`src/rtl/square_pulse_gen_if.sv`:
```
// Configuration channel of square_pulse_gen.
// One valid/ready transfer carries a complete waveform setting:
//   cfg_valid  : offer from the producer
//   cfg_ready  : consumer can take a setting (its shadow register is empty)
//   cfg_period : period in clock cycles
//   cfg_high   : active time in clock cycles
//   cfg_burst  : periods per burst, 0 = run continuously
//   cfg_invert : output polarity inversion
// A transfer happens on a rising clock edge where cfg_valid and cfg_ready are both high.
interface square_pulse_gen_if #(
    parameter int CNT_W   = 16,
    parameter int BURST_W = 8
);
    logic               cfg_valid;
    logic               cfg_ready;
    logic [CNT_W-1:0]   cfg_period;
    logic [CNT_W-1:0]   cfg_high;
    logic [BURST_W-1:0] cfg_burst;
    logic               cfg_invert;

    modport master (
        output cfg_valid, cfg_period, cfg_high, cfg_burst, cfg_invert,
        input  cfg_ready
    );

    modport slave (
        input  cfg_valid, cfg_period, cfg_high, cfg_burst, cfg_invert,
        output cfg_ready
    );
endinterface

```
`src/rtl/square_pulse_gen.sv`:
```
// Programmable square/PWM generator.
// A configuration arrives through the cfg interface and is held in a shadow
// register. It moves into the active registers only at a period boundary
// while running, or on the next edge while stopped, so the output never glitches.
// Ports:
//   sysclk       : clock, all logic runs on the rising edge
//   reset_n      : asynchronous active-low reset
//   enable       : run request (level)
//   cfg          : configuration channel (slave side)
//   pulse        : registered waveform output
//   period_start : one-cycle strobe in the first cycle of each period
//   busy         : high while running
//   burst_done   : high after a counted burst has finished, until enable drops
module square_pulse_gen #(
    parameter int CNT_W      = 16,
    parameter int BURST_W    = 8,
    parameter int DEF_PERIOD = 50000,
    parameter int DEF_HIGH   = 25000
) (
    input  logic                sysclk,
    input  logic                reset_n,
    input  logic                enable,
    square_pulse_gen_if.slave   cfg,
    output logic                pulse,
    output logic                period_start,
    output logic                busy,
    output logic                burst_done
);

    typedef enum logic [1:0] {
        IDLE = 2'd0,
        RUN  = 2'd1,
        DONE = 2'd2
    } state_t;

    state_t             state_reg, state_next;
    logic [CNT_W-1:0]   cnt_reg, cnt_next;
    logic [BURST_W-1:0] pcnt_reg, pcnt_next;

    // Active waveform setting
    logic [CNT_W-1:0]   per_reg, per_next;
    logic [CNT_W-1:0]   high_reg, high_next;
    logic [BURST_W-1:0] burst_reg, burst_next;
    logic               inv_reg, inv_next;

    // Shadow setting waiting for a commit
    logic [CNT_W-1:0]   sh_per_reg, sh_per_next;
    logic [CNT_W-1:0]   sh_high_reg, sh_high_next;
    logic [BURST_W-1:0] sh_burst_reg, sh_burst_next;
    logic               sh_inv_reg, sh_inv_next;
    logic               pending_reg, pending_next;

    // Registered outputs
    logic pulse_reg, pulse_next;
    logic period_start_reg, period_start_next;
    logic busy_reg, busy_next;
    logic burst_done_reg, burst_done_next;
    logic cfg_ready_reg, cfg_ready_next;

    logic wrap;
    logic accept;
    logic commit;

    always_comb begin
        state_next        = state_reg;
        cnt_next          = cnt_reg;
        pcnt_next         = pcnt_reg;
        per_next          = per_reg;
        high_next         = high_reg;
        burst_next        = burst_reg;
        inv_next          = inv_reg;
        sh_per_next       = sh_per_reg;
        sh_high_next      = sh_high_reg;
        sh_burst_next     = sh_burst_reg;
        sh_inv_next       = sh_inv_reg;
        pending_next      = pending_reg;

        wrap   = (state_reg == RUN) && (cnt_reg == per_reg - CNT_W'(1));
        // cfg_ready_reg already equals !pending_reg, so an offer made while
        // a setting is pending can never overwrite the shadow.
        accept = cfg.cfg_valid && cfg_ready_reg;
        // A transfer accepted on a wrap edge sets pending only after that edge,
        // so it waits for the following wrap.
        commit = pending_reg && ((state_reg != RUN) || wrap);

        if (accept) begin
            sh_per_next   = cfg.cfg_period;
            sh_high_next  = cfg.cfg_high;
            sh_burst_next = cfg.cfg_burst;
            sh_inv_next   = cfg.cfg_invert;
            pending_next  = 1'b1;
        end

        if (commit) begin
            // Periods shorter than two cycles cannot show both levels.
            per_next     = (sh_per_reg < CNT_W'(2)) ? CNT_W'(2) : sh_per_reg;
            high_next    = sh_high_reg;
            burst_next   = sh_burst_reg;
            inv_next     = sh_inv_reg;
            pending_next = 1'b0;
        end

        case (state_reg)
            IDLE: begin
                cnt_next  = '0;
                pcnt_next = '0;
                if (enable) begin
                    state_next = RUN;
                end
            end
            RUN: begin
                if (!enable) begin
                    state_next = IDLE;
                    cnt_next   = '0;
                    pcnt_next  = '0;
                end else if (wrap) begin
                    cnt_next = '0;
                    // The burst length in force for the period just finished decides the end.
                    if ((burst_reg != '0) && (pcnt_reg + BURST_W'(1) == burst_reg)) begin
                        state_next = DONE;
                        pcnt_next  = '0;
                    end else begin
                        pcnt_next = pcnt_reg + BURST_W'(1);
                    end
                end else begin
                    cnt_next = cnt_reg + CNT_W'(1);
                end
            end
            DONE: begin
                cnt_next  = '0;
                pcnt_next = '0;
                if (!enable) begin
                    state_next = IDLE;
                end
            end
            default: begin
                state_next = IDLE;
                cnt_next   = '0;
                pcnt_next  = '0;
            end
        endcase

        // Outputs are derived from the post-edge state so they line up with cnt.
        // cnt < high also covers the 0% and 100% cases without extra logic.
        busy_next         = (state_next == RUN);
        burst_done_next   = (state_next == DONE);
        period_start_next = (state_next == RUN) && (cnt_next == '0);
        pulse_next        = (state_next == RUN) ? ((cnt_next < high_next) ^ inv_next) : inv_next;
        cfg_ready_next    = !pending_next;
    end

    always_ff @(posedge sysclk or negedge reset_n) begin
        if (!reset_n) begin
            state_reg        <= IDLE;
            cnt_reg          <= '0;
            pcnt_reg         <= '0;
            per_reg          <= CNT_W'(DEF_PERIOD);
            high_reg         <= CNT_W'(DEF_HIGH);
            burst_reg        <= '0;
            inv_reg          <= 1'b0;
            sh_per_reg       <= '0;
            sh_high_reg      <= '0;
            sh_burst_reg     <= '0;
            sh_inv_reg       <= 1'b0;
            pending_reg      <= 1'b0;
            pulse_reg        <= 1'b0;
            period_start_reg <= 1'b0;
            busy_reg         <= 1'b0;
            burst_done_reg   <= 1'b0;
            cfg_ready_reg    <= 1'b1;
        end else begin
            state_reg        <= state_next;
            cnt_reg          <= cnt_next;
            pcnt_reg         <= pcnt_next;
            per_reg          <= per_next;
            high_reg         <= high_next;
            burst_reg        <= burst_next;
            inv_reg          <= inv_next;
            sh_per_reg       <= sh_per_next;
            sh_high_reg      <= sh_high_next;
            sh_burst_reg     <= sh_burst_next;
            sh_inv_reg       <= sh_inv_next;
            pending_reg      <= pending_next;
            pulse_reg        <= pulse_next;
            period_start_reg <= period_start_next;
            busy_reg         <= busy_next;
            burst_done_reg   <= burst_done_next;
            cfg_ready_reg    <= cfg_ready_next;
        end
    end

    assign pulse         = pulse_reg;
    assign period_start  = period_start_reg;
    assign busy          = busy_reg;
    assign burst_done    = burst_done_reg;
    assign cfg.cfg_ready = cfg_ready_reg;

endmodule

```
`src/flat_wrapper.sv`:
```
// flat-port wrapper written by rule: the top's interface ports become plain ports
module square_pulse_gen_flat 
#(
    parameter int CNT_W      = 16,
    parameter int BURST_W    = 8,
    parameter int DEF_PERIOD = 50000,
    parameter int DEF_HIGH   = 25000
)
  (sysclk, reset_n, enable, pulse, period_start, busy, burst_done, cfg_cfg_valid, cfg_cfg_period, cfg_cfg_high, cfg_cfg_burst, cfg_cfg_invert, cfg_cfg_ready);
  square_pulse_gen_if #(.CNT_W(CNT_W), .BURST_W(BURST_W)) cfg_i ();
  input  logic sysclk;
  input  logic reset_n;
  input  logic enable;
  output logic pulse;
  output logic period_start;
  output logic busy;
  output logic burst_done;
  input wire logic [$bits(cfg_i.cfg_valid)-1:0] cfg_cfg_valid;
  input wire logic [$bits(cfg_i.cfg_period)-1:0] cfg_cfg_period;
  input wire logic [$bits(cfg_i.cfg_high)-1:0] cfg_cfg_high;
  input wire logic [$bits(cfg_i.cfg_burst)-1:0] cfg_cfg_burst;
  input wire logic [$bits(cfg_i.cfg_invert)-1:0] cfg_cfg_invert;
  output wire logic [$bits(cfg_i.cfg_ready)-1:0] cfg_cfg_ready;
  assign cfg_i.cfg_valid = cfg_cfg_valid;
  assign cfg_i.cfg_period = cfg_cfg_period;
  assign cfg_i.cfg_high = cfg_cfg_high;
  assign cfg_i.cfg_burst = cfg_cfg_burst;
  assign cfg_i.cfg_invert = cfg_cfg_invert;
  assign cfg_cfg_ready = cfg_i.cfg_ready;
  square_pulse_gen #(.CNT_W(CNT_W), .BURST_W(BURST_W), .DEF_PERIOD(DEF_PERIOD), .DEF_HIGH(DEF_HIGH)) u_core (.sysclk(sysclk), .reset_n(reset_n), .enable(enable), .cfg(cfg_i), .pulse(pulse), .period_start(period_start), .busy(busy), .burst_done(burst_done));
endmodule
```
`config.mk`:
```
export PLATFORM = ihp-sg13g2
export DESIGN_NAME = square_pulse_gen_flat
export DESIGN_NICKNAME = d
export VERILOG_FILES = /design/src/rtl/square_pulse_gen_if.sv /design/src/rtl/square_pulse_gen.sv /design/src/flat_wrapper.sv
export SDC_FILE = /design/constraint.sdc
export NUM_CORES = 1
export LEC_CHECK = 0
export BUFFER_PORTS_ARGS = -buffer_cell sg13g2_buf_2
export CAP_MARGIN = 10
export CORE_MARGIN = 25
export CORE_UTILIZATION = 45
export CTS_BUF_LIST = sg13g2_buf_8
export CTS_CLUSTER_SIZE = 4
export DETAILED_ROUTE_END_ITERATION = 10
export MAX_ROUTING_LAYER = Metal4
export PLACE_DENSITY = 0.67
export SLEW_MARGIN = 20
export SYNTH_ARGS = -nofsm -noshare
export SYNTH_HDL_FRONTEND = slang
export SYNTH_SLANG_ARGS = --single-unit
```
`constraint.sdc`:
```
create_clock -name sysclk -period 3.66 [get_ports sysclk]
set_input_delay 0.366 -clock sysclk [delete_from_list [all_inputs] [get_ports sysclk]]
set_output_delay 0.366 -clock sysclk [all_outputs]
set_load 0.05 [all_outputs]
```
==> results.cfg, run 1 <==
[final_layout]
fin_nets = 735
diodes = 0
drive_above_1_share = 0.116
syn_to_final_growth_pct = 6.90
fill_cells = 1337
regArea_sq_um = 5490
instances_no_fill = 688
multi_input_area_sq_um = 4900

[placement]
dp_hpwl_um = 15700
dp_cells = 671
gp_congestion = 0.609
port_buffers = 49

[sta]
setup_viol = 0
maxSlewViolCount = 0
final_hold_viol_count = 0
fmax_mhz = 317
maxSlewHeadroom = 0.858
fin_skew_ns = 0.00775
timing.final.crit_share = 0.862
tns_ns = 0
drv_fanout = 1
worst_pin_slew_ns = 0.355
finalCriticalPeriod_ns = 3.15
rsz0062_at_grt = false

[yosys]
ys.warnings.count = 1
avgSynthCellArea_sq_um = 17.7
syn_nets = 665
syn_area_sq_um = 11000
ys.flop_type = dfrbpq_1
ys_ff_latch = 112
synthCells = 620
yosysUniqueCellTypes = 36
synth_most_common_cell = dfrbpq_1
yosys.area.top_type = dfrbpq_1
synth_area_leaders = dfrbpq_1 (50%), mux2_1 (10%), xnor2_1 (3.6%)
yosys.area.top_type_share = 0.499
synth.cells.most_frequent = dfrbpq_1 (112), mux2_1 (63), nand2_1 (47), o21ai_1 (38), inv_1 (35)
yosysSeqAreaShare = 0.499

[drt]
detail-route-antenna-nets = 0
drc = 0
dr.first_iter.drc_count = 203
wl_per_cell_um = 28.6
drt-pass1-iter-count = 4
drt-vias-per-instance = 6.56
wl_um = 19700
vias = 4514

[min_path]
hold_class = in -> reg

[clock_tree]
post_cts_resized = 0
clk_pin_slew_ns = 0.03
cts_tree = built
clock_path_buffers = 2
cts_hold_buf = 0
cts_made_buffers = 17
htreeDepth = 4
ctsRootBufferMaster = buf_8
post-cts-setup-buffer-count = 0
cts_sinks = 112
clock_latency_ns = 0.24

[critical_path]
worstPathArrival_ns = 3.26
critical_path.max_fanout = 8
crit_type = reg -> reg
startpoint_type = flip-flop
crit_path_end_kind = flip-flop
required_ns = 3.77

[run]
drv_cap = 0

[floorplanning]
design.die.area_sq_um = 42500
core_area_sq_um = 23500
rows = 40
ios = 50
nWellTaps = 0
initial_core_util = 0.467
die_w_um = 206
die_h_um = 206

[global_route]
antenna_found_initial = 0
grt_max_degree = 17
first_global_vias = 4732
track_usage = 0.0886
grt_pass1_wl_um = 31400
grt-ovfl-total = 0

[pwr]
powerDensity_nw_per_um2 = 351
leakage_nw = 797
power_mw = 4.12
peakVddDrop_v = 0.00328

[run_status]
violations = fanout limit
status = complete, but fails checks
## final timing paths
kind | startpoint | to | slack, ns | cells after the start
setup / recovery | u_core.per_reg[1]$_DFFE_PN0P_ | u_core.pulse$_DFF_PN0_ | 0.51 | 17
max in group asynchronous | reset_n | u_core.cnt_reg[4]$_DFF_PN0_ | 2.38 | 5
hold reg to reg | u_core.sh_per_reg[6]$_DFFE_PN0P_ | u_core.per_reg[6]$_DFFE_PN1P_ | 0.30 | 1
setup reg to reg | u_core.per_reg[1]$_DFFE_PN0P_ | u_core.pulse$_DFF_PN0_ | 0.51 | 17
hold / removal | cfg_cfg_high[8] | u_core.sh_high_reg[8]$_DFFE_PN0P_ | 0.29 | 3
min in group asynchronous | reset_n | u_core.sh_high_reg[3]$_DFFE_PN0P_ | 0.37 | 1
## worst max-delay path, cell delays in order, from the launching register on
cell	delay [ns]
dfrbpq_1	0.24
nor4_2	0.25
nand4_1	0.23
buf_1	0.20
nor4_1	0.23
nor4_2	0.13
or3_1	0.19
o21ai_1	0.22
buf_2	0.20
buf_1	0.18
buf_1	0.17
nor2_1	0.08
a22oi_1	0.11
a21oi_1	0.06
a221oi_1	0.21
a22oi_1	0.13
and3_1	0.12
nor3_2	0.09
## layout by cell type, fill, tap and decap left out, types with 6 or more instances in the layout
master	count
dfrbpq_1	112
mux2_1	63
buf_2	51
nand2_1	47
buf_1	42
o21ai_1	38
inv_1	35
nor2_1	33
xnor2_1	27
nor3_1	27
a21oi_1	24
nand3_1	19
nand2b_1	18
buf_8	17
or2_1	15
nor2b_1	13
a22oi_1	11
a221oi_1	10
a21o_1	10
nor4_1	10
and3_1	9
nand4_1	9
xor2_1	9
and2_1	7
and4_1	6
nand3b_1	6
## power breakdown
group | internal, mW | switching, mW
clock | 0.339 | 0.282
combinational | 0.504 | 0.463
sequential | 2.29 | 0.246
total | 3.13 | 0.991
## cell families after synthesis
group                  after synthesis  synth area share
AO/OA/AOI/OAI                       95            0.0894
multiplexers                        66             0.109
XOR/XNOR                            36            0.0476
AND/OR/NAND/NOR                    234             0.200
buffers and inverters               77            0.0546
flip-flops                         112             0.499
## per-stage QoR
step / utilization / instance area (sq um) / hold WS (ns) / worst slack, ns
3_5_place_dp: 0.483 / 11300 / 0.278 / 0.542
5_1_grt: 0.500 / 11700 / 0.267 / 0.230
3_3_place_gp: 0.483 / 11300 / 0.288 / 0.732
4_1_cts: 0.500 / 11700 / 0.276 / 0.543
6_report: 0.500 / 11700 / 0.291 / 0.506
2_1_floorplan: - / 11000 / 0.260 / 1.31
## per-layer routing
layer	up-vias	global-route usage	wire [um]
Metal1	2381	-	-
Metal2	2062	0.161	10700
Metal3	71	0.101	8560
Metal4	0	0.000208	366
Metal5	-	-	0
## cell type report
cell class              instances  area share
clock buffers                  17      0.0341
inverters                      35      0.0162
multi-input cells             431       0.417
flip-flops and latches        112       0.467
repair buffers                 93      0.0653
(Power assumes the default switching activity.)
==> inputs of run 2 (changes only) <==
--- a/config.mk
+++ b/config.mk
@@ -8,12 +8,12 @@
 export BUFFER_PORTS_ARGS = -buffer_cell sg13g2_buf_2
 export CAP_MARGIN = 10
 export CORE_MARGIN = 25
-export CORE_UTILIZATION = 45
+export CORE_UTILIZATION = 65
 export CTS_BUF_LIST = sg13g2_buf_8
 export CTS_CLUSTER_SIZE = 4
 export DETAILED_ROUTE_END_ITERATION = 10
 export MAX_ROUTING_LAYER = Metal4
-export PLACE_DENSITY = 0.67
+export PLACE_DENSITY = 0.91
 export SLEW_MARGIN = 20
 export SYNTH_ARGS = -nofsm -noshare
 export SYNTH_HDL_FRONTEND = slang
==> run 2 against run 1 <==
The flow still finishes with violations (fanout limit); critical path depth is 1 lower; fmax down 2.4%; sequential cell count unchanged; routed wire length grew 1.1%; global-route usage grew 2.6 points; register-to-register slack worse by 0.08 ns; clock skew down 0.0042 ns; critical endpoint unchanged; highest routed layer unchanged.
==> results.cfg, run 2 (synthesis gave the netlist of run 1 again) <==
[run_status]
status = complete, but fails checks
violations = fanout limit

[sta]
final_hold_viol_count = 0
worst_pin_slew_ns = 0.517
fin_skew_ns = 0.00354
maxSlewHeadroom = 0.794
finalCriticalPeriod_ns = 3.23
fmax_mhz = 309
maxSlewViolCount = 0
tns_ns = 0
timing.final.crit_share = 0.883
rsz0062_at_grt = false
setup_viol = 0
drv_fanout = 1

[critical_path]
startpoint_type = flip-flop
worstPathArrival_ns = 3.33
crit_type = reg -> reg
cpMaxStageDelayCell = o21ai_1
cp_cell_sequence = nor4_2 > nand4_1 > buf_1 > or3_1 > a22oi_1 > nand4_1 > o21ai_1 > buf_2 > buf_1 > mux2_1 > o21ai_1 > nand3_1 > a221oi_1 > a22oi_1 > and3_1 > nor3_2
crit_path_end_kind = flip-flop
cp_slowest_stage_delay_ns = 0.41
required_ns = 3.76
critical_path.max_fanout = 8

[clock_tree]
cts_made_buffers = 17
post_cts_resized = 0
clk_pin_slew_ns = 0.03
cts_sinks = 112
htreeDepth = 4
clock_latency_ns = 0.23
clock_path_buffers = 2
cts_hold_buf = 0
ctsRootBufferMaster = buf_8
post-cts-setup-buffer-count = 0
cts_tree = built

[drt]
drt-pass1-iter-count = 5
drt-vias-per-instance = 6.92
wl_metal4_um = 1230
drc = 0
dr.first_iter.drc_count = 385
vias = 4746
wl_metal2_um = 10800
wl_per_cell_um = 29.0
wl_um = 19900
detail-route-antenna-nets = 0
wl_metal3_um = 7850

[pwr]
leakage_nw = 383
peakVddDrop_v = 0.00227
powerDensity_nw_per_um2 = 354

[final_layout]
instances_no_fill = 686
regArea_sq_um = 5490
fill_cells = 715
fin_nets = 733
multi_input_area_sq_um = 4900
syn_to_final_growth_pct = 6.75
layout_common_cells = dfrbpq_1 (112), mux2_1 (63), buf_2 (50), nand2_1 (47), buf_1 (41)
diodes = 0
drive_above_1_share = 0.115
final_common_cell = dfrbpq_1

[floorplanning]
die_w_um = 180
core_area_sq_um = 16600
design.die.area_sq_um = 32400
initial_core_util = 0.662
ios = 50
nWellTaps = 0
rows = 34
die_h_um = 180

[placement]
dp_hpwl_um = 15600
dp_cells = 669
gp_congestion = 0.585
port_buffers = 49

[run]
drv_cap = 0

[global_route]
grt-ovfl-total = 0
grt_pass1_wl_um = 31600
first_global_vias = 4733
antenna_found_initial = 0
track_usage = 0.115
grt_max_degree = 17

[min_path]
hold_class = reg -> reg
==> run 2: worst paths after layout <==
kind / depth (start not counted) / slack [ns] / startpoint / end
worst max-delay path: 16 / 0.43 / u_core.per_reg[1]$_DFFE_PN0P_ / u_core.pulse$_DFF_PN0_
worst min-delay path: 1 / 0.29 / u_core.sh_per_reg[6]$_DFFE_PN0P_ / u_core.per_reg[6]$_DFFE_PN1P_
worst max register to register: 16 / 0.43 / u_core.per_reg[1]$_DFFE_PN0P_ / u_core.pulse$_DFF_PN0_
worst min register to register: 1 / 0.29 / u_core.sh_per_reg[6]$_DFFE_PN0P_ / u_core.per_reg[6]$_DFFE_PN1P_
max in group asynchronous: 5 / 2.25 / reset_n / u_core.sh_burst_reg[7]$_DFFE_PN0P_
min in group asynchronous: 1 / 0.36 / reset_n / u_core.sh_high_reg[7]$_DFFE_PN0P_
==> run 2: metal layers <==
layer / share of wire / global-route usage / up-vias
Metal5: 0 / - / -
Metal4: 0.062 / 0.00258 / 0
Metal3: 0.39 / 0.116 / 214
Metal2: 0.54 / 0.226 / 2162
Metal1: - / - / 2370
==> run 2: worst max-delay path: cells and delay by family (launching register included) <==
kind,cells,cell delay [ns]
AND/OR/NAND/NOR,7,1.17
AO/OA/AOI/OAI,5,0.82
buffers and inverters,3,0.64
flip-flops,1,0.24
multiplexers,1,0.22
==> run 2: where the power goes <==
| part | total, mW | internal (mW) | switching [mW] |
|---|---|---|---|
| sequential | 2.54 | 2.29 | 0.251 |
| combinational | 0.998 | 0.504 | 0.494 |
| clock | 0.612 | 0.339 | 0.273 |
| total | 4.15 | 3.13 | 1.02 |
==> run 2: final cells by class <==
class	instances	share of cell area
clock buffers	17	0.0342
inverters	35	0.0162
multi-input cells	431	0.418
repair buffers	91	0.0640
flip-flops and latches	112	0.468
==> run 2: through the flow <==
stage	util	instance area [sq um]	hold slack [ns]	setup slack, ns	power (mW)
6_report	0.707	11700	0.295	0.428	4.15
5_1_grt	0.707	11700	0.280	0.177	4.34
4_1_cts	0.707	11700	0.289	0.470	4.15
3_5_place_dp	0.683	11300	0.286	0.499	3.53
3_3_place_gp	0.683	11300	0.283	0.691	3.46
2_1_floorplan	-	11000	0.260	1.31	3.28
==> inputs of run 3 (changes only) <==
--- a/config.mk
+++ b/config.mk
@@ -7,6 +7,7 @@
 export LEC_CHECK = 0
 export BUFFER_PORTS_ARGS = -buffer_cell sg13g2_buf_2
 export CAP_MARGIN = 10
+export CORE_ASPECT_RATIO = 1.5
 export CORE_MARGIN = 25
 export CORE_UTILIZATION = 65
 export CTS_BUF_LIST = sg13g2_buf_8
==> run 3 against run 2 <==
The flow still finishes with violations (fanout limit); register-to-register slack better by 0.10 ns; sequential power is essentially flat; setup slack better by 0.10 ns; count of clock-buffer cells in the layout unchanged; clock power up 0.8%; routed wire length increased by 0.54%; utilization up 1.0 points; critical path type unchanged.
==> results.cfg, run 3 (synthesis gave the netlist of run 1 again) <==
[clock_tree]
cts_tree = built
cts_sinks = 112
cts_hold_buf = 0
post-cts-setup-buffer-count = 0
clk_pin_slew_ns = 0.03
clock_path_buffers = 2
post_cts_resized = 0
cts_made_buffers = 17
ctsRootBufferMaster = buf_8
htreeDepth = 4
clock_latency_ns = 0.24

[sta]
maxSlewHeadroom = 0.776
fmax_mhz = 319
final_hold_viol_count = 0
timing.final.crit_share = 0.856
maxSlewViolCount = 0
finalCriticalPeriod_ns = 3.13
setup_viol = 0
drv_fanout = 1
rsz0062_at_grt = false
worst_pin_slew_ns = 0.562
tns_ns = 0
fin_skew_ns = 0.00570

[critical_path]
ff2ff_path_depth = 15
r2r_slack_ns = 0.53
crit_type = reg -> reg
regToRegEndpoint = u_core.pulse$_DFF_PN0_
worstPathArrival_ns = 3.25
cp_slowest_stage_delay_ns = 0.36
required_ns = 3.77
cp_cell_sequence = nor4_2 > nand4_1 > buf_1 > or3_1 > a22oi_1 > and4_1 > buf_1 > a21oi_1 > mux2_1 > nand3b_1 > and3_1 > a22oi_1 > nand3_1 > and3_1 > nor3_2
cpLargestDelayFamily = simple AND/OR/NAND/NOR gates
crit_path_end_kind = flip-flop
startpoint_type = flip-flop
critical_path.max_fanout = 8
reg2reg_from = u_core.per_reg[1]$_DFFE_PN0P_
cp.buffers_inverters = 2
cpMaxStageDelayCell = a21oi_1

[final_layout]
drive_above_1_share = 0.115
fin_nets = 734
final_common_cell = dfrbpq_1
syn_to_final_growth_pct = 6.82
layout_common_cells = dfrbpq_1 (112), mux2_1 (63), buf_2 (50), nand2_1 (47), buf_1 (42)
diodes = 0

[global_route]
antenna_found_initial = 0
grt_pass1_wl_um = 32000
grt_max_degree = 17
first_global_vias = 4752
grt-ovfl-total = 0
track_usage = 0.118

[drt]
wl_metal2_um = 11100
wl_metal4_um = 1670
wl_metal3_um = 7270
drc = 0
wl_per_cell_um = 29.1
wl_um = 20000
drt-vias-per-instance = 7.10
vias = 4878
drt-pass1-iter-count = 6
dr.first_iter.drc_count = 405
detail-route-antenna-nets = 0

[placement]
dp_hpwl_um = 15800
gp_congestion = 0.615
port_buffers = 49

[floorplanning]
nWellTaps = 0
ios = 50
die_h_um = 209
design.die.area_sq_um = 32700
core_area_sq_um = 16400
die_w_um = 156
initial_core_util = 0.672
rows = 41

[min_path]
hold_class = in -> reg
hold_end = u_core.sh_high_reg[8]$_DFFE_PN0P_
holdCritStartpoint = cfg_cfg_high[8]
hold_depth = 3

[pwr]
powerDensity_nw_per_um2 = 353
peakVddDrop_v = 0.00436
power_mw = 4.14
leakage_nw = 361

[run_status]
status = complete, but fails checks
violations = fanout limit

[run]
drv_cap = 0
run 3: final cells by class:
class                   count  area (sq um)
multi-input cells         431          4900
clock buffers              17           401
flip-flops and latches    112          5490
repair buffers             92           758
fillers                   721          4630
inverters                  35           191
run 3: routing by layer:
metal,GRT usage,vias to the layer above,share of wire
Metal2,0.239,2206,0.55
Metal5,-,-,0
Metal3,0.110,287,0.36
Metal4,0.00599,0,0.083
Metal1,-,2385,-
run 3: metrics by stage:
step                      worst slack, ns  hold slack (ns)  std cells  area (sq um)  utilization
after floorplan                      1.31            0.260        620         11000            -
after global placement              0.724            0.282        670         11300        0.693
after detailed placement            0.590            0.283        670         11300        0.693
after CTS                           0.582            0.272        687         11700        0.717
after global routing                0.327            0.267        687         11700        0.717
final                               0.529            0.289        687         11700        0.717
run 3: worst max path at each step:
stage	start	end	cells after the start
2_1_floorplan	u_core.per_reg[1]$_DFFE_PN0P_	u_core.pulse$_DFF_PN0_	16
3_3_place_gp	u_core.per_reg[1]$_DFFE_PN0P_	u_core.pulse$_DFF_PN0_	15
3_5_place_dp	u_core.per_reg[1]$_DFFE_PN0P_	u_core.pulse$_DFF_PN0_	15
4_1_cts	u_core.per_reg[1]$_DFFE_PN0P_	u_core.pulse$_DFF_PN0_	15
5_1_grt	u_core.per_reg[1]$_DFFE_PN0P_	u_core.pulse$_DFF_PN0_	15
6_report	u_core.per_reg[1]$_DFFE_PN0P_	u_core.pulse$_DFF_PN0_	15
run 3: worst min-delay path, stage by stage:
cell     delay [ns]
buf_2          0.06
nand2_1        0.03
o21ai_1        0.04
run 3: power by group:
part           switching (mW)  internal (mW)
clock network           0.278          0.339
logic                   0.486          0.504
registers               0.248           2.29
total                    1.01           3.13
